<file path="src/rtl/reply_arbiter.sv">
// reply_arbiter: three-way round-robin arbiter that merges requester byte
// streams into reply packets of at most MAX_LEN data bytes for the FX2.
// Ports: clk, reset (sync, active-high); req_data/req_rdy/req_last in,
// req_ack out; reply/reply_rdy/reply_end out, reply_ack in;
// grant_id (2'b11 = none) and sticky underrun out.
// Build option: define REPLY_ARB_HEADER_EN to prefix each packet with
// a header byte {4'hA, 2'b00, grant_id}.
module reply_arbiter #(
  parameter int unsigned MAX_LEN = 64,
  parameter logic [7:0]  PAD     = 8'h00
) (
  input  logic        clk,
  input  logic        reset,
  input  logic [23:0] req_data,
  input  logic [2:0]  req_rdy,
  input  logic [2:0]  req_last,
  output logic [2:0]  req_ack,
  output logic [7:0]  reply,
  output logic        reply_rdy,
  input  logic        reply_ack,
  output logic        reply_end,
  output logic [1:0]  grant_id,
  output logic        underrun
);

  typedef enum logic [1:0] {
    IDLE = 2'd0,
    HDR  = 2'd1,
    DATA = 2'd2,
    DONE = 2'd3
  } state_t;

  localparam logic [7:0] LAST_CNT = 8'(MAX_LEN - 1);
  localparam logic [1:0] NO_GNT   = 2'b11;

  state_t     state_q, state_d;
  logic [1:0] grant_id_q, grant_id_d;
  logic [1:0] rr_q, rr_d;
  logic [7:0] count_q, count_d;
  logic       underrun_q, underrun_d;

  logic [1:0] pick;
  logic [7:0] lane_byte;
  logic       lane_rdy;
  logic       lane_last;
  logic       data_end;

  // Round-robin search starting one past the last granted requester.
  always_comb begin
    pick = NO_GNT;
    unique case (rr_q)
      2'd0: begin
        if (req_rdy[1])      pick = 2'd1;
        else if (req_rdy[2]) pick = 2'd2;
        else if (req_rdy[0]) pick = 2'd0;
      end
      2'd1: begin
        if (req_rdy[2])      pick = 2'd2;
        else if (req_rdy[0]) pick = 2'd0;
        else if (req_rdy[1]) pick = 2'd1;
      end
      default: begin
        if (req_rdy[0])      pick = 2'd0;
        else if (req_rdy[1]) pick = 2'd1;
        else if (req_rdy[2]) pick = 2'd2;
      end
    endcase
  end

  // Granted lane mux; an idle grant id selects nothing.
  always_comb begin
    lane_byte = 8'h00;
    lane_rdy  = 1'b0;
    lane_last = 1'b0;
    unique case (grant_id_q)
      2'd0: begin
        lane_byte = req_data[7:0];
        lane_rdy  = req_rdy[0];
        lane_last = req_last[0];
      end
      2'd1: begin
        lane_byte = req_data[15:8];
        lane_rdy  = req_rdy[1];
        lane_last = req_last[1];
      end
      2'd2: begin
        lane_byte = req_data[23:16];
        lane_rdy  = req_rdy[2];
        lane_last = req_last[2];
      end
      default: ;
    endcase
  end

  // Packet ends on the requester's last byte or at the length cap.
  assign data_end = (lane_rdy & lane_last) | (count_q == LAST_CNT);

  // Outputs are held quiet while reset is asserted so an abandoned
  // packet never shows reply_end or a stray ack.
  always_comb begin
    reply     = 8'h00;
    reply_rdy = 1'b0;
    reply_end = 1'b0;
    req_ack   = 3'b000;
    if (!reset) begin
      unique case (state_q)
        HDR: begin
          reply_rdy = 1'b1;
          reply     = {4'hA, 2'b00, grant_id_q};
        end
        DATA: begin
          reply_rdy = 1'b1;
          reply     = lane_rdy ? lane_byte : PAD;
          reply_end = data_end;
          unique case (grant_id_q)
            2'd0:    req_ack = {2'b00, reply_ack & lane_rdy};
            2'd1:    req_ack = {1'b0, reply_ack & lane_rdy, 1'b0};
            2'd2:    req_ack = {reply_ack & lane_rdy, 2'b00};
            default: req_ack = 3'b000;
          endcase
        end
        default: ;
      endcase
    end
  end

  always_comb begin
    state_d    = state_q;
    grant_id_d = grant_id_q;
    rr_d       = rr_q;
    count_d    = count_q;
    underrun_d = underrun_q;
    unique case (state_q)
      IDLE: begin
        if (pick != NO_GNT) begin
          grant_id_d = pick;
          rr_d       = pick;
          count_d    = 8'h00;
`ifdef REPLY_ARB_HEADER_EN
          state_d    = HDR;
`else
          state_d    = DATA;
`endif
        end
      end
      HDR: begin
`ifdef REPLY_ARB_HEADER_EN
        count_d = 8'h00;
        if (reply_ack) state_d = DATA;
`else
        state_d = IDLE;
`endif
      end
      DATA: begin
        if (reply_ack) begin
          // An underrun still consumes a slot: PAD counts as data.
          count_d = count_q + 8'h01;
          if (!lane_rdy) underrun_d = 1'b1;
          if (data_end)  state_d    = DONE;
        end
      end
      DONE: begin
        state_d    = IDLE;
        grant_id_d = NO_GNT;
      end
      default: state_d = IDLE;
    endcase
  end

  always_ff @(posedge clk) begin
    if (reset) begin
      state_q    <= IDLE;
      grant_id_q <= NO_GNT;
      rr_q       <= 2'd2;
      count_q    <= 8'h00;
      underrun_q <= 1'b0;
    end else begin
      state_q    <= state_d;
      grant_id_q <= grant_id_d;
      rr_q       <= rr_d;
      count_q    <= count_d;
      underrun_q <= underrun_d;
    end
  end

  assign grant_id = grant_id_q;
  assign underrun = underrun_q;

endmodule

</file>
<file path="config.mk">
export PLATFORM = asap7
export DESIGN_NAME = reply_arbiter
export DESIGN_NICKNAME = d
export VERILOG_FILES = /design/src/rtl/reply_arbiter.sv
export SDC_FILE = /design/constraint.sdc
export NUM_CORES = 1
export LEC_CHECK = 0
export BUFFER_PORTS_ARGS = -buffer_cell BUFx4_ASAP7_75t_R
export CORE_MARGIN = 1
export CORE_UTILIZATION = 45
export CORNER = WC
export DETAILED_ROUTE_END_ITERATION = 16
export PLACE_DENSITY = 0.78
export SLEW_MARGIN = 20
export SYNTH_ARGS = -nofsm -noshare
export SYNTH_HDL_FRONTEND = slang
export SYNTH_SLANG_ARGS = --single-unit
</file>
<file path="constraint.sdc">
# times in ps, capacitances in fF
create_clock -name clk -period 1110 [get_ports clk]
set_clock_uncertainty 10 [all_clocks]
set_input_delay 111 -clock clk [delete_from_list [all_inputs] [get_ports clk]]
set_output_delay 111 -clock clk [all_outputs]
set_load 2 [all_outputs]
</file>
Yosys cells after proc, flatten, opt, wreduce, memory -nomap -nowiden --
Index checks and enable logic that the tools add are counted.
Operators by class: equal/unequal tests 11, bitwise logic cells 4, mux-type cells 32, $add $sub $neg 1, reductions and logical operators 12
Operator list (count):
- $mux W8 | 4
- $pmux W8 S2 | 2
- $mux W2 | 12
- $pmux W8 S3 | 1
- $pmux W3 S3 | 1
- $reduce_and A3 Y1 | 3
- $add A8 B1 Y8 const B | 1
- $eq A8 B6 Y1 const B | 1
- $ne A2 B2 Y1 const B | 4
- $pmux W2 S2 | 2
- $eq A2 B1 Y1 const B | 3
- $eq A2 B2 Y1 const B | 3
- $logic_not A2 Y1 | 3
- $mux W3 | 2
- $pmux W1 S3 | 2
- $pmux W2 S3 | 1
- $mux W1 | 5
- $reduce_and A2 Y1 | 2
- $reduce_bool A2 Y1 | 2
- $reduce_or A2 Y1 | 2
- $and A1 B1 Y1 | 2
- $not A1 Y1 | 1
- $or A1 B1 Y1 | 1
Storage, ports and cells: register bits 15, output and inout bits 16

Longest topological paths before layout --
Gate-level depths: netlist (run 1).
word-level depth 7, mapped depth 8

Worst setup path after synthesis (run 1) --
Ideal clock, no wire load.
kind register -> output, start point register grant_id_q[0] (netlist: grant_id[0]), end point output reply[0], arrival 333.1 ps, required time 989.0 ps, stages on the path, launching flop included 7, slack 655.9 ps, buffers on the path 1, path through DFFHQNx1 -> INVx2 -> AND2x2 -> AO22x2 -> AND2x2 -> AO32x1 -> BUFx2
Between the ends: longest elaborated chain between the ends 5, elaborated cells between the ends (all ways) 8, classes of those cells eq/ne: 2; mux: 5; reduce/logical: 1
RTL lines:
- from (decl) | RTL line 37 | logic [1:0] grant_id_q, grant_id_d;
- from (signal assigned) | RTL line 179 | grant_id_q <= grant_id_d;
- $eq A2 B2 Y1, or another cell as far along | RTL line 75 | unique case (grant_id_q)
- $pmux W8 S3 or $pmux W1 S3 (tied branches) | RTL line 75
- $mux W8 | RTL line 113 | reply = lane_rdy ? lane_byte : PAD;
- $pmux W8 S2 * | RTL line 106 | unique case (state_q)
- $mux W8 * | RTL line 105 | if (!reset) begin
- to (decl) | RTL line 18 | output logic [7:0] reply,
Mark *: on every way between the ends. The rest lies on a longest branch, timed or not.

Final worst setup path (run 1) --
start point register grant_id_q[1] (netlist: grant_id[1]), end point output reply[0]
Between the ends: longest elaborated chain between the ends 5, elaborated cells between the ends (all ways) 8, classes of those cells eq/ne: 2; mux: 5; reduce/logical: 1
RTL lines (RTL line):
- $eq A2 B2 Y1, or another cell as far along | 75
- $pmux W8 S3 or $pmux W1 S3 (tied branches) | 75
- $mux W8 * | 113
- $pmux W8 S2 * | 106
- $mux W8 * | 105
Marked as above.

==> results of run 1 <==
==> flip-flops by register name (all words and copies together) (netlist names) <==
register  count
grant_id      2
underrun      1
rr_q          2
count_q       8
state_q       2
==> cell type report <==
cell class	instances	area [um^2]
Clock buffer	4	0.292
Fill cell	201	13.5
Inverter	10	0.467
Multi-Input combinational cell	102	10.7
Sequential cell	15	4.37
Tap cell	44	1.28
Timing Repair Buffer	48	4.90
==> cell usage after synthesis (all sizes together) (4+ instances only) <==
cell type  count  share of area (%)
AND2          25                 14
AO21          15                8.0
DFFHQN        15                 27
BUF           11                5.6
AO22          10                8.0
INV           10                2.8
AND3           9                4.8
OA21           5                3.1
OAI21          5                3.5
OA211          4                2.8
OR3            4                2.1
==> cells by family (layout without fill, tap and decap cells) <==
family | after synthesis | count (layout) | synth area share [%]
xor+xnor | 3 | 3 | 2.92
buf+inv | 21 | 62 | 8.39
compound gates | 48 | 48 | 33.0
flops | 15 | 15 | 26.5
simple gates | 51 | 51 | 29.2
==> report_power, final <==
group | switching, mW | internal (mW) | total (mW)
Combinational | 0.00470 | 0.00692 | 0.0119
Clock | 0.00378 | 0.00284 | 0.00663
Sequential | 0.00109 | 0.0133 | 0.0144
==> critical path, stage by stage (launching register included) <==
cell and delay [ps]:
DFFHQNx1 137, INVx1 95, AO21x1 54, AO22x2 54, AND2x2 43, AO32x1 45
BUFx4 43
==> worst min-delay path by stage <==
stage	cells past startpoint	start	end
floorplan	1	rr_q[0]	rr_q[0]
finish	2	reset	count_q[4]
detailed placement	1	rr_q[0]	rr_q[0]
global placement	1	rr_q[0]	rr_q[0]
CTS	2	reset	count_q[4]
global route	2	reset	rr_q[0]
==> layer usage <==
metal | global-route usage, % | vias to the layer above
M1 | - | 575
M2 | 13.7 | 748
M3 | 14.9 | 96
M4 | 3.52 | 41
M5 | 3.64 | 0
M6 | 0 | 0
M7 | 0 | -
==> metrics, run 1 <==
status finished, final reports clean; DRC 0; per-cell routed wire length 1.65 um; first-pass GRT wire length around 600 um; area growth from synthesis to final layout 33.7%; Rows 22; most frequent cells in the layout BUFx4, AND2x2, AO21x1, DFFHQNx1; Setup crit end reply[0]; Arr. time, crit path 536 ps; Setup Total Neg Slack 0 ps; pin count of the biggest net entering global routing 15; routed via count 1,460; post-synthesis sequential area ratio 26.5%; power per standard cell area 1490 nW/um^2; GRT Residual Overflow 0; Ys Warns 1; Finished Layout Cells 223; Hold Crit Class input pin to flip-flop; initial core utilization 46.4%; max layer used M5; gpl congestion 0.487; endpoints failing setup 0; Final Cell Area ~22 um^2; Placed Cells 219; Setup Buffers After CTS 0; mapped cell area 16.5 um^2; drt initial violations 25; final worst path period share 59.2%; dpl hpwl 310 um; core area 35.6 um^2; Vias/cell between 6 and 7; Num CTS Buffers 3; Critical Path Source Type flip-flop; Tot Pwr about 33 uW; nets around 210; M2 Routed Length 118 um; # IOs 49; Die ar. 64.9 um^2; final WL ~370 um; Avg Synthesized Cell Area 0.120 um^2; max cap viols 0; CTS tree done; final antenna-violating net count 0; synth unique cells 29; clock buffer depth 2; measured slew at the worst slew-check pin 150 ps; synthesized net count 171; Hold Fails Final Rpt 0; leakage 310 nW; wire length on M4 ~35 um; die height 8.06 um; R2R setup slack 671 ps; Post-Syn Instances 138; Synth Flop Type DFFHQNx1; crit path launch grant_id[1]; RSZ-0062 raised after global routing no; max-slew violation count 0; FFs w/ async S/R, synth 0%; clk sinks 15; cts hold-fix bufs 0; Clk Latency, worst-skew pair 62 ps; min cycle time layout roughly 660 ps; clock root buffer BUFx2; Slew HR 53.1%; share of cells above drive strength 1 52.5%; M3 wire length 186 um; Worst R2R Path Depth 5; final worst slack roughly 450 ps; global-route usage over all layers 7.31%; WP data required 989 ps; reg2reg end state_q[0]; Crit Reg-Reg Startpoint grant_id[1]; Crit Path Category flip-flop to output pin; CTS H-Tree Depth 1; Ant. Diodes 0; number of global-route vias before repair 1,462; Yosys reg bits 15; Peak supply drop 0.585 mV; f_max 1520 MHz; worst-path maximum fanout 14; crit path capture type output pin; buffers added on ports 48; post-CTS sizing 0; die width 8.06 um; Finished Core Util 62.0%; pre-CTS setup slack 533 ps; commonest non-fill, non-tap cell in the layout BUFx4; Pre-antenna DRT Iters 2; Hold WS 62.9 ps; Clock Pin Slew Worst Setup and Hold Paths 39 ps; Post-DP Area 21.8 um^2
No activity file was read; power rests on OpenSTA's default activity.
==> run 2: changes to the inputs <==
==> constraint.sdc (replaced) <==
# times in ps, capacitances in fF
create_clock -name clk -period 640 [get_ports clk]
set_clock_uncertainty 10 [all_clocks]
set_input_delay 64 -clock clk [delete_from_list [all_inputs] [get_ports clk]]
set_output_delay 64 -clock clk [all_outputs]
set_load 2 [all_outputs]
==> run 2 against run 1 <==
Effect of this change:
- count of clock-buffer cells in the layout unchanged
- register-to-register slack got worse by 450 ps
- total power increased by 73%
- largest power group unchanged
==> metrics, run 2 (synthesis gave the netlist of run 1 again) <==
Tot Pwr around 57 uW; max cap viols 0; final antenna-violating net count 0; pin count of the biggest net entering global routing 15; die width between 8 and 9 um; cts hold-fix bufs 0; RSZ-0062 raised after global routing no; number of global-route vias before repair 1,474; per-cell routed wire length 1.65 um; Clock Pin Slew Worst Setup and Hold Paths 41 ps; measured slew at the worst slew-check pin 142 ps; Finished Layout Cells roughly 220; most frequent cells in the layout BUFx4, AND2x2, AO21x1, DFFHQNx1; footprint of the multi-input gates between 10 and 15 um^2; Peak supply drop 0.890 mV; CTS H-Tree Depth 1; clock buffer depth 2; most frequent cell on the critical path AND2x2; routed via count 1,458; die height roughly 8 um; core area roughly 36 um^2; share of cells above drive strength 1 52.8%; global-route usage over all layers 7.27%; WP data required 566 ps; initial core utilization a little under half; first-pass GRT wire length 617 um; Die ar. 64.9 um^2; clk sinks 15; M3 wire length 185 um; Vias/cell 6.51; M2 Routed Length 121 um; Critical Path Slowest Stage Cell DFFHQNx1; area growth from synthesis to final layout 34.1%; final worst slack around 76 ps; dpl hpwl 312 um; critical path's largest stage delay around 140 ps; # IOs 49; # fillers 201; min cycle time layout 564 ps; gpl congestion 0.490; register area 4.37 um^2; DRC 0; Ant. Diodes 0; Placed Cells 220; post-CTS sizing 0; endpoints failing setup 0; Hold Fails Final Rpt 0; Slew HR 55.5%; final worst path period share about nine tenths; Pre-antenna DRT Iters 3; Critical Path Source Type flip-flop; nets 214; status finished, final reports clean; CTS tree done; Hold Crit Class input pin to flip-flop; worst-path maximum fanout 14; Rows 22; crit-path cells INVx2 -> AND2x2 -> AO22x2 -> AND2x2 -> AO32x1 -> BUFx4; commonest non-fill, non-tap cell in the layout BUFx4; final WL about 370 um; GRT Residual Overflow 0; drt initial violations 39; max-slew violation count 0; power per standard cell area 2580 nW/um^2; Setup Buffers After CTS 0; pre-CTS setup slack 157 ps; crit path capture type output pin; buffers added on ports between 40 and 50; Setup Total Neg Slack 0 ps; clock root buffer BUFx2; Arr. time, crit path approximately 490 ps; f_max roughly 1800 MHz; leakage slightly above 300 nW; max reg flops 8; Clk Latency, worst-skew pair about 64 ps; Top reg by flops count_q; Crit Path Category flip-flop to output pin; wire length on M4 ~30 um; Num CTS Buffers 3
==> run 2: changes by cell type in the layout (fill, tap and decap cells not counted), sizes merged <==
cell	change
BUF	+1
==> run 2: path summary, 6_finish.rpt <==
path | slack (ps) | to | startpoint | depth (start not counted)
hold reg to reg | 83 | rr_q[0] | rr_q[0] | 1
setup / recovery | 76 | reply[0] | grant_id[0] | 6
setup reg to reg | 221 | count_q[5] | state_q[0] | 5
hold / removal | 16 | count_q[4] | reset | 2
==> run 2: report_power, final <==
part	switching [mW]	leakage (nW)	internal, mW
Sequential	0.00151	41.2	0.0230
Clock	0.00666	3.77	0.00493
Combinational	0.00846	266	0.0121
Total	0.0166	311	0.0401
==> run 2: layout make-up <==
type / count / area share (%)
Clock buffer: 4 / 1.32
Sequential cell: 15 / 19.8
Tap cell: 44 / 5.80
Inverter: 10 / 2.11
Multi-Input combinational cell: 102 / 48.6
Timing Repair Buffer: 49 / 22.5
==> run 2: layer usage <==
metal	GRT usage (%)	share of wire, %	vias up
M7	0	0	-
M6	0	0	0
M5	3.90	8.9	0
M4	3.52	8.1	43
M3	14.1	50	89
M2	14.3	33	749
M1	-	-	577
==> run 2: through the flow <==
step	cell area [um^2]	util, %	hold slack (ps)
finish	22.1	62.2	15.7
global route	22.1	62.2	13.5
CTS	22.1	62.2	15.4
detailed placement	21.8	61.3	83.3
global placement	21.8	61.3	82.1
floorplan	16.5	-	47.0
==> run 2: worst max-delay path, delay by kind of cell (launching register included) <==
family          cells  cell delay [ps]
compound gates      2              106
simple gates        2               99
buf+inv             2               81
flops               1              140
==> run 3: changes to the inputs <==
--- a/config.mk
+++ b/config.mk
@@ -5,11 +5,14 @@
 export SDC_FILE = /design/constraint.sdc
 export NUM_CORES = 1
 export LEC_CHECK = 0
+export ABC_CLOCK_PERIOD_IN_PS = 640
 export BUFFER_PORTS_ARGS = -buffer_cell BUFx4_ASAP7_75t_R
 export CORE_MARGIN = 1
 export CORE_UTILIZATION = 45
 export CORNER = WC
+export CTS_BUF_LIST = BUFx16f_ASAP7_75t_R
 export DETAILED_ROUTE_END_ITERATION = 16
+export GPL_TIMING_DRIVEN = 1
 export PLACE_DENSITY = 0.78
 export SLEW_MARGIN = 20
 export SYNTH_ARGS = -nofsm -noshare
==> run 3 against run 2 <==
Effect of this change:
- final area up 3.2%
- critical path type unchanged
- first-iteration DRC count is 5.1% lower
- non-clock buffer count did not move
- final cell count stayed put
- sequential share of layout area shrank 0.62 points
- via count decreased by 0.48%
- highest routed layer unchanged
- core utilization rose by 2.0 points
- critical path depth did not move
- die area is the same
==> metrics, run 3 (synthesis gave the netlist of run 1 again) <==
crit path capture type output pin; Peak supply drop 1.94 mV; clk sinks 15; Cell Int Power about 60 uW; number of global-route vias before repair about 1,500; Ant. Diodes 0; Setup Buffers After CTS 0; final worst path period share a little over four fifths; sw frac a little under a quarter; Slew HR 55.4%; max-slew violation count 0; CTS H-Tree Depth 1; Vias/cell around 6.5; register area 4.37 um^2; status finished, final reports clean; Num CTS Buffers 3; RSZ-0062 raised after global routing no; clock buffer depth 2; min cycle time layout 541 ps; die width 8.06 um; Tot Pwr between 80 and 90 uW; Die ar. 64.9 um^2; Hold Crit Class input pin to flip-flop; max reg flops 8; gpl congestion 0.490; Rows 22; final WL 372 um; routed via count 1,451; GRT Residual Overflow 0; share of cells above drive strength 1 52.2%; M2 Routed Length 122 um; endpoints failing setup 0; die height slightly above 8 um; power per standard cell area 3510 nW/um^2; cts hold-fix bufs 0; Hold Fails Final Rpt 0; sequential fraction of design power 31.2%; drt initial violations 37; f_max 1850 MHz; CTS tree done; max cap viols 0; portion of total power attributed to the clock network 42.8%; clock root buffer BUFx16f; WP data required 566 ps; most frequent cells in the layout BUFx4, AND2x2, AO21x1, DFFHQNx1; wire length on M4 30 um; footprint of the multi-input gates roughly 11 um^2; Top reg by flops count_q; Clk Latency, worst-skew pair 50 ps; nets 214; Arr. time, crit path 467 ps; M3 wire length 184 um; commonest non-fill, non-tap cell in the layout BUFx4; final antenna-violating net count 0; leakage about 330 nW; measured slew at the worst slew-check pin 143 ps; area growth from synthesis to final layout 38.4%; global-route usage over all layers between 7 and 8%; worst-path maximum fanout 14; Setup Total Neg Slack 0 ps; # IOs 49; Critical Path Source Type flip-flop; DRC 0; Clock Pin Slew Worst Setup and Hold Paths 13 ps; Sw Pwr 18.8 uW; Pre-antenna DRT Iters 3; crit path launch grant_id[0]; Hold Startpoint reset; post-CTS sizing 0; Finished Core Util 64.2%; core area 35.6 um^2; # fillers 199; pin count of the biggest net entering global routing 15; Crit Path Category flip-flop to output pin; buffers added on ports 48; per-cell routed wire length 1.66 um; dpl hpwl 312 um; first-pass GRT wire length 617 um; Comb power frac 26.0%; initial core utilization a little under half; Crit Reg-Reg Startpoint state_q[0]
run 3: cell types whose count changed in the layout (fill, tap and decap cells not counted):
| cell | previous run | this run |
|---|---|---|
| BUFx2 | 5 | 1 |
| BUFx16f | 0 | 3 |
| INVx1 | 8 | 9 |
run 3: power by group through the flow:
stage          clock network [mW]  logic, mW  registers, mW
3_5_place_dp                    0     0.0209         0.0255
5_1_grt                    0.0354     0.0218         0.0252
2_1_floorplan                   0     0.0147         0.0248
4_1_cts                    0.0347     0.0209         0.0250
6_report                   0.0343     0.0209         0.0250
3_3_place_gp                    0     0.0206         0.0254
run 3: cell type report:
cell class	count	area share, %
Sequential cell	15	19.1
Multi-Input combinational cell	102	47.0
Inverter	10	2.04
Clock buffer	3	4.21
Timing Repair Buffer	49	21.8
Clock inverter	1	0.191
Tap cell	44	5.62
run 3: per-layer routing:
layer	global-route usage [%]	part of all wire, %	vias to the layer above
M5	4.30	9.1	0
M6	0	0	0
M3	14.0	49	87
M1	-	-	577
M2	14.5	33	744
M7	0	0	-
M4	3.34	8.1	43
run 3: worst paths after layout:
check | slack, ps | cells after the start | end
setup / recovery | 99 | 6 | reply[0]
hold reg to reg | 84 | 1 | rr_q[0]
hold / removal | 38 | 2 | count_q[4]
setup reg to reg | 226 | 5 | count_q[5]
run 3: through the flow:
stage / instances / setup slack, ps / hold WS [ps] / instance area (um^2)
floorplan: 138 / 233 / 47.0 / 16.5
global placement: 220 / 161 / 82.1 / 21.8
detailed placement: 220 / 157 / 83.3 / 21.8
CTS: 224 / 102 / 38.8 / 22.8
global route: 224 / 82.8 / 40.4 / 22.8
finish: 224 / 99.0 / 37.8 / 22.8
run 3: critical path, stage by stage (launching register included):
cell      delay [ps]
DFFHQNx1         132
INVx2             38
AND2x2            55
AO22x2            61
AND2x2            43
AO32x1            45
BUFx4             43
